<file path="src/rtl/spi_master.sv">
// SPI mode-0 master: 8-bit frames, MSB first, sck half-period of CLK_DIV clk cycles.
// Three-state control (IDLE/TRANSFER/DONE) with a registered serial interface.
module spi_master #(
    parameter int CLK_DIV = 2
) (
    input  logic       clk,
    input  logic       reset,
    input  logic       start,
    input  logic [7:0] data_in,
    input  logic       miso,
    output logic       mosi,
    output logic       sck,
    output logic       cs,
    output logic       done,
    output logic [7:0] data_out,
    output logic       busy
);

    localparam int DIV_W = (CLK_DIV > 1) ? $clog2(CLK_DIV) : 1;

    typedef enum logic [1:0] {
        IDLE,
        TRANSFER,
        DONE
    } state_t;

    state_t           state_q, state_d;
    logic [7:0]       tx_q, tx_d;
    logic [7:0]       rx_q, rx_d;
    logic [7:0]       dout_q, dout_d;
    logic [3:0]       cnt_q, cnt_d;
    logic [DIV_W-1:0] div_q, div_d;
    logic             sck_q, sck_d;
    logic             cs_q, cs_d;
    logic             tick;

    assign tick = (div_q == DIV_W'(CLK_DIV - 1));

    always_ff @(posedge clk or posedge reset) begin
        if (reset) begin
            state_q <= IDLE;
            tx_q    <= 8'h00;
            rx_q    <= 8'h00;
            dout_q  <= 8'h00;
            cnt_q   <= 4'd0;
            div_q   <= '0;
            sck_q   <= 1'b0;
            cs_q    <= 1'b1;
        end else begin
            state_q <= state_d;
            tx_q    <= tx_d;
            rx_q    <= rx_d;
            dout_q  <= dout_d;
            cnt_q   <= cnt_d;
            div_q   <= div_d;
            sck_q   <= sck_d;
            cs_q    <= cs_d;
        end
    end

    always_comb begin
        state_d = state_q;
        tx_d    = tx_q;
        rx_d    = rx_q;
        dout_d  = dout_q;
        cnt_d   = cnt_q;
        div_d   = div_q;
        sck_d   = sck_q;
        cs_d    = cs_q;
        case (state_q)
            IDLE: begin
                if (start) begin
                    tx_d    = data_in;
                    rx_d    = 8'h00;
                    cs_d    = 1'b0;
                    sck_d   = 1'b0;
                    cnt_d   = 4'd0;
                    div_d   = '0;
                    state_d = TRANSFER;
                end
            end
            TRANSFER: begin
                if (tick) begin
                    div_d = '0;
                    sck_d = ~sck_q;
                    cnt_d = cnt_q + 4'd1;
                    if (!sck_q) begin
                        rx_d = {rx_q[6:0], miso};
                    end else if (cnt_q == 4'd15) begin
                        // Final falling toggle: close the frame; clearing tx drops mosi to 0.
                        tx_d    = 8'h00;
                        cs_d    = 1'b1;
                        dout_d  = rx_q;
                        state_d = DONE;
                    end else begin
                        tx_d = {tx_q[6:0], 1'b0};
                    end
                end else begin
                    div_d = div_q + 1'b1;
                end
            end
            DONE: begin
                state_d = IDLE;
            end
            default: begin
                state_d = IDLE;
            end
        endcase
    end

    // mosi is the tx MSB directly, so it only moves on falling toggles.
    assign mosi     = tx_q[7];
    assign sck      = sck_q;
    assign cs       = cs_q;
    assign data_out = dout_q;
    assign done     = (state_q == DONE);
    assign busy     = (state_q == TRANSFER);

endmodule

</file>
<file path="config.mk">
export PLATFORM = ihp-sg13g2
export DESIGN_NAME = spi_master
export DESIGN_NICKNAME = d
export VERILOG_FILES = /design/src/rtl/spi_master.sv
export SDC_FILE = /design/constraint.sdc
export NUM_CORES = 1
export LEC_CHECK = 0
export ABC_AREA = 1
export BUFFER_PORTS_ARGS = -buffer_cell sg13g2_buf_2
export CELL_PAD_IN_SITES_DETAIL_PLACEMENT = 1
export CELL_PAD_IN_SITES_GLOBAL_PLACEMENT = 1
export CORE_MARGIN = 25
export CORE_UTILIZATION = 40
export CTS_CLUSTER_DIAMETER = 200
export DETAILED_ROUTE_END_ITERATION = 8
export PLACE_DENSITY_LB_ADDON = 0.1
export SLEW_MARGIN = 20
export SYNTH_ARGS = -nofsm -noshare
export SYNTH_HDL_FRONTEND = slang
export SYNTH_SLANG_ARGS = --single-unit
</file>
<file path="constraint.sdc">
create_clock -name clk -period 2.15 [get_ports clk]
set_clock_uncertainty 0.05 [all_clocks]
set_input_delay 0.1075 -clock clk [delete_from_list [all_inputs] [get_ports clk]]
set_output_delay 0.1075 -clock clk [all_outputs]
set_load 0.005 [all_outputs]
</file>
==> summary.md, run 1 <==
| Metric | Value |
|---|---|
| GRT Metal4 Usage | `0.002565` |
| Setup crit end kind | `flop` |
| Die width | `134.5 um` |
| Worst EP required | `2.21 ns` |
| Clock transition at the registers of the reported paths | `0.04 ns` |
| Syn avg cell area | `17.11 um2` |
| Dpl hpwl | `3909 um` |
| Reg power frac | `0.582` |
| Metal3 wire len | `2228 um` |
| Gate power share | `0.244` |
| Antenna diode count | `0` |
| Vias in the first global route | `1356` |
| Post-route DRC violation count | `0` |
| Die height | `134.5 um` |
| Critical path's most frequent cell | `nand2_1` |
| Crit-path cells | `buf_1, nor2_1, nand2_1, nand3_1, nor2_2, buf_1, nand2_1, nand2_1` |
| Synth Instances | `167` |
| Startpoint types | `flop` |
| Clock Power Share | `0.173` |
| Full die area | `18100 um2` |
| Critical-path maximum fanout | `8` |
| Non-Filler Instances | `212` |
| Synthesis-stage register bit count | `33` |
| First-pass DRT Iterations | `4` |
| Most frequent cell after synthesis | `nand2_1` |
| Status | `completed` |
| Pwr/cell area | `572.8 nW/um2` |
| Multi-input combinational cell area | `1074 um2` |
| Routed Metal2 length | `2902 um` |
| ANT nets after route | `0` |
| Initial antenna violation count | `0` |
| CTS tree | `done` |
| Synth cell types | `19` |
| Final Core Density | `0.4852` |
| Mapped Nets | `179` |
| CTS resizes | `0` |
| Share of cells above drive strength 1 | `0.2642` |
| Register Area | `1617 um2` |
| Global-route wire length before repair | `8503 um` |
| Post-CTS Setup Inserts | `0` |
| DRT Wirelength | `5200 um` |
| Metal2 Track Usage GR | `0.1165` |
| Max-fanout violation count | `0` |
| Worst hold slack | `0.01690 ns` |
| Detailed router's first-iteration violation count | `27` |
| Post-Place Cells | `195` |
| Final #Nets | `219` |
| Top cells by count, synth | `nand2_1 (47), dfrbpq_1 (33), nand2_2 (18)` |
| Initial Util | `0.4286` |
| Inserted Clock Buffers | `9` |
| Fin crit period | `1.563 ns` |
| Leakage | `210.3 nW` |
| Final GP Congestion | `0.4800` |
| Metal3 Use GR | `0.06494` |
| Max rail drop VDD | `3.657 mV` |
| Area contributors post-synth | `dfrbpq_1 (57%), nand2_1 (12%), nand2_2 (6.9%), mux2_1 (5.1%), nor2_1 (3.6%)` |
| Hold depth | `3` |
| Fin. Hold Viols | `0` |
| Reg2Reg Depth | `8` |
| Setup Viol. Count Final | `0` |
| CTS Buffer Depth | `2` |
| Cell Area, Synth | `2858 um2` |
| Max-cap check violation count | `0` |
| Final Cycle Share | `0.7269` |
| Max-slew violation count | `0` |
| Post-synth top area share | `0.5657` |
| Vias/cell | `5.557` |
| Fillers | `465` |
| Clk Latency, worst-skew pair | `0.23 ns` |
| Max-slew headroom | `0.7382` |
| Busiest grt layer | `Metal2` |
| Switching share of power | `0.2780` |
| Row count | `21` |
| Root Buffer Master | `buf_4` |
| Final setup TNS | `0 ns` |
| Crit-path max cell delay | `0.28 ns` |
| DR WL/cell | `24.53 um` |
| Yosys top cell by area | `dfrbpq_1` |
| N_taps | `0` |
| Via count | `1178` |
| IO Port Bufs | `24` |
| Post-synthesis sequential area ratio | `0.5657` |
| CTS H-tree lvls | `3` |
| WS Path Type | `flop to flop` |
| Largest net degree at the start of global routing | `9` |
| Worst path arrival time | `1.63 ns` |
| Slowest cell on the critical path | `nand3_1` |
| Worst-margin pin slew | `0.6565 ns` |
| IO Pins | `25` |
| Core area | `6668 um2` |
| DP Area | `3050 um2` |
| Unrepaired setup endpoints after global routing | `false` |
| Yosys warns | `1` |
| CTS sink count | `33` |
| Max frequency | `639.8 MHz` |
| Synth Flop Type | `dfrbpq_1` |
| DR WL Metal4 | `69 um` |
| Area growth syn-to-layout | `13.21%` |
| Sw power | `0.0005151 W` |
| GRT Util Overall | `0.04442` |
| Worst hold path class | `input port to flop` |
| Grt ovf | `0` |
| Fin area | `3235 um2` |
| Pint | `0.001338 W` |
==> layout make-up <==
| class | instances | share of cell area |
|---|---|---|
| clock buffer | 9 | 0.04038 |
| clock inverter | 7 | 0.01178 |
| inverter | 12 | 0.02580 |
| multi-input combinational | 118 | 0.3320 |
| sequential | 33 | 0.4997 |
| timing repair buffer | 33 | 0.09030 |
==> cells in the final DEF, fill, tap and decap left out <==
master         instances
nor3_1                 2
mux2_1                 8
dlygate4sd3_1          1
a21oi_1                5
inv_8                  1
nand2_2               18
nor2_1                14
a22oi_1                1
nor2_2                 2
buf_2                 24
dfrbpq_1              33
inv_4                  1
nor2b_1                2
nand3_1                7
nor2b_2                1
inv_1                 17
o21ai_1               11
buf_1                  8
buf_4                  9
nand2_1               47
==> state kept, by name (all words and copies together) (netlist names) <==
signal and cells:
cnt_q 4, cs 1, data_out 8, div_q 1
rx_q 8, sck 1, state_q 2, tx_q 8
==> final timing paths <==
kind,from,end,slack (ns)
max,state_q[1],tx_q[6],0.59
min,data_in[0],tx_q[0],0.02
max reg2reg,state_q[1],tx_q[6],0.59
min reg2reg,rx_q[7],rx_q[7],0.24
max in group asynchronous,reset,data_out[5],1.35
min in group asynchronous,reset,state_q[1],0.17
==> power groups by stage <==
stage,clock (W),combinational [W],sequential (W)
after floorplan,0,0.000332,0.00108
after global placement,0,0.000449,0.00109
after detailed placement,0,0.000457,0.00109
after CTS,0.000330,0.000465,0.00108
after global routing,0.000361,0.000527,0.00110
final,0.000321,0.000453,0.00108
==> kinds of logic (layout without fill, tap and decap cells) <==
kind of cell,count (synthesis),count (layout),share of synthesized area
simple gates,93,93,0.2705
mux,8,8,0.05079
flops,33,33,0.5657
buf+inv,16,61,0.05841
compound gates,17,17,0.05459
==> metrics by stage <==
stage / total power, W / setup WS, ns
5_1_grt: 0.001983 / 0.4219
3_3_place_gp: 0.001535 / 0.6215
3_5_place_dp: 0.001548 / 0.5781
4_1_cts: 0.001877 / 0.5643
6_report: 0.001853 / 0.5871
2_1_floorplan: 0.001407 / 1.139
==> per-layer routing <==
metal / vias up / part of all wire
Metal1: 642 / -
Metal4: 0 / 0.013
Metal3: 10 / 0.43
Metal2: 526 / 0.56
Metal5: - / 0
==> what timing repair did <==
action | in CTS | in global routing
endpoints found under the hold margin | 1 | 0
hold buffers | 1 | 0
endpoints found under the setup margin | 0 | 0
==> worst max-delay path: cells and delay by family, from the launching register on <==
family / cells / cell delay, ns
buffers and inverters: 2 / 0.39
AND/OR/NAND/NOR: 6 / 0.80
flip-flops: 1 / 0.20
Power figures use the tool's default switching activity.
==> inputs of run 2 (changes only) <==
- clock period: 2.15 -> 1.5 ns (I/O delays scaled with it)
==> summary.md, run 2 (synthesis results as in run 1) <==
| Metric | Value |
|---|---|
| Status | `completed (unchanged)` |
| Crit-path cells | `buf_2, nor2_2, nand2_2, nand3_1, buf_1, nor2_1, nand2_1, o21ai_1 (was buf_1, nor2_1, nand2_1, nand3_1, nor2_2, buf_1, nand2_1, nand2_1)` |
| Detailed router's first-iteration violation count | `85 (was 27)` |
| Area growth syn-to-layout | `15.11% (was 13.21%)` |
| Vias in the first global route | `1349 (was 1356)` |
| Clk Latency, worst-skew pair | `0.22 ns (was 0.23 ns)` |
| WS Path Type | `flop to flop (unchanged)` |
| Die width | `134.5 um (unchanged)` |
| N_taps | `0 (unchanged)` |
| Full die area | `18100 um2 (unchanged)` |
| Root Buffer Master | `buf_4 (unchanged)` |
| Core area | `6668 um2 (unchanged)` |
| Max-slew violation count | `0 (unchanged)` |
| Reg2Reg Depth | `8 (unchanged)` |
| Unrepaired setup endpoints after global routing | `false (unchanged)` |
| Share of cells above drive strength 1 | `0.2731 (was 0.2642)` |
| Max frequency | `763.9 MHz (was 639.8 MHz)` |
| Largest net degree at the start of global routing | `9 (unchanged)` |
| Final Core Density | `0.4933 (was 0.4852)` |
| ANT nets after route | `0 (unchanged)` |
| Critical-path maximum fanout | `7 (was 8)` |
| Post-route DRC violation count | `0 (unchanged)` |
| Inserted Clock Buffers | `9 (unchanged)` |
| Kind of cell adding the most delay to the critical path | `simple AND/OR/NAND/NOR gates (unchanged)` |
| Switching share of power | `0.2755 (was 0.2780)` |
| Row count | `21 (unchanged)` |
| Clock Power Share | `0.168 (was 0.173)` |
| Grt ovf | `0 (unchanged)` |
| Setup Viol. Count Final | `0 (unchanged)` |
| Leakage | `206.0 nW (was 210.3 nW)` |
| Pre-CTS setup slack | `0.1479 ns (was 0.5781 ns)` |
| GRT Util Overall | `0.04268 (was 0.04442)` |
| DP Area | `3066 um2 (was 3050 um2)` |
| Hold depth | `5 (was 3)` |
| Fin. Hold Viols | `0 (unchanged)` |
| Reg-to-Reg Start | `state_q[1] (unchanged)` |
| R2r setup slk | `0.19 ns (was 0.59 ns)` |
| Final setup TNS | `0 ns (unchanged)` |
| Reg power frac | `0.580 (was 0.582)` |
| Max-slew headroom | `0.7382 (about the same)` |
| Clock transition at the registers of the reported paths | `0.04 ns (about the same)` |
| Fin crit period | `1.309 ns (was 1.563 ns)` |
| PnR worst setup slack | `0.1910 ns (was 0.5871 ns)` |
| Dpl hpwl | `3941 um (was 3909 um)` |
| Initial Util | `0.4286 (unchanged)` |
| IO Pins | `25 (unchanged)` |
| CTS H-tree lvls | `3 (unchanged)` |
| Final Cycle Share | `0.8727 (was 0.7269)` |
| Worst EP required | `1.54 ns (was 2.21 ns)` |
| Initial antenna violation count | `0 (unchanged)` |
| DRT Wirelength | `5181 um (was 5200 um)` |
| Max-fanout violation count | `0 (unchanged)` |
| Via count | `1196 (was 1178)` |
| IO Port Bufs | `24 (unchanged)` |
| Slowest cell on the critical path | `dfrbpq_1 (was nand3_1)` |
| Vias/cell | `5.537 (was 5.557)` |
| CTS Buffer Depth | `2 (unchanged)` |
| Max rail drop VDD | `10.65 mV (was 3.657 mV)` |
| Gate power share | `0.252 (was 0.244)` |
| Hold path endpoint | `tx_q[6] (was tx_q[0])` |
| Post-CTS Setup Inserts | `0 (unchanged)` |
| Global-route wire length before repair | `8481 um (was 8503 um)` |
| Hold wc startpoint | `data_in[6] (was data_in[0])` |
| Worst hold path class | `input port to flop (unchanged)` |
| CTS tree | `done (unchanged)` |
| Pint | `0.001933 W (was 0.001338 W)` |
| CP Buf/Inv Count | `2 (unchanged)` |
| Total power draw | `0.002669 W (was 0.001853 W)` |
| DR WL/cell | `23.99 um (was 24.53 um)` |
| Crit path depth | `8 (unchanged)` |
| Fin area | `3290 um2 (was 3235 um2)` |
| Antenna diode count | `0 (unchanged)` |
| Setup crit end kind | `flop (unchanged)` |
| Reg-to-reg critical path endpoint | `state_q[0] (was tx_q[6])` |
| First-pass DRT Iterations | `4 (unchanged)` |
| Die height | `134.5 um (unchanged)` |
| Commonest non-fill, non-tap cells in the layout | `nand2_1 (47), dfrbpq_1 (33), buf_2 (26), nand2_2 (18), inv_1 (17) (was nand2_1 (47), dfrbpq_1 (33), buf_2 (24), nand2_2 (18), inv_1 (17))` |
| Max-cap check violation count | `0 (unchanged)` |
| Final #Nets | `223 (was 219)` |
| Worst-margin pin slew | `0.6565 ns (about the same)` |
| Sw power | `0.0007354 W (was 0.0005151 W)` |
| Pwr/cell area | `811.4 nW/um2 (was 572.8 nW/um2)` |
| Worst path arrival time | `1.35 ns (was 1.63 ns)` |
| CTS sink count | `33 (unchanged)` |
| Startpoint types | `flop (unchanged)` |
| Final GP Congestion | `0.4755 (was 0.4800)` |
| Crit-path max cell delay | `0.26 ns (was 0.28 ns)` |
| Leading cell type in the layout, fill and taps excluded | `nand2_1 (unchanged)` |
-- run 2: worst reg2reg max path, stage by stage, from the launching register on --
cell	delay [ns]
dfrbpq_1	0.26
buf_2	0.17
nor2_2	0.10
nand2_2	0.08
nand3_1	0.12
buf_1	0.16
nor2_1	0.11
nand2_1	0.08
o21ai_1	0.05
-- run 2: area by class of cell --
class,count,area [um2]
clock buffers,9,130.6
repair buffers,37,342.9
clock inverters,7,38.10
inverters,12,83.46
flip-flops and latches,33,1617
fillers,462,3378
multi-input cells,118,1078
-- run 2: worst max-delay path by stage --
stage | startpoint | end | slack [ns]
floorplan | state_q[1] | rx_q[0] | 0.49
global placement | state_q[1] | rx_q[1] | 0.25
detailed placement | state_q[1] | state_q[0] | 0.15
CTS | state_q[1] | state_q[0] | 0.13
global route | state_q[1] | state_q[0] | 0.07
finish | state_q[1] | state_q[0] | 0.19
-- run 2: timing repair --
item	in CTS	in global routing
resized for setup	0	2
hold buffers	3	0
setup endpoints to repair	0	3
endpoints found under the hold margin	2	0
-- run 2: layer usage --
layer / vias up / global-route usage / part of all wire / routed length (um)
Metal1: 651 / - / - / -
Metal2: 536 / 0.1036 / 0.54 / 2798
Metal3: 9 / 0.07028 / 0.45 / 2310
Metal4: 0 / 0.0005131 / 0.014 / 73
Metal5: - / 0 / 0 / 0
-- run 2: per-stage QoR --
step,hold slack [ns],instances
floorplan,0.1281,167
global placement,0.2051,197
detailed placement,0.2047,197
CTS,0.04216,216
global route,0.04659,216
finish,0.04977,216
-- run 2: power by group through the flow --
stage	Clock [W]	Combinational [W]	Sequential (W)
after CTS	0.000465	0.000682	0.00155
after detailed placement	0	0.000669	0.00156
final	0.000448	0.000672	0.00155
after global placement	0	0.000656	0.00156
after floorplan	0	0.000476	0.00154
after global routing	0.000507	0.000787	0.00157
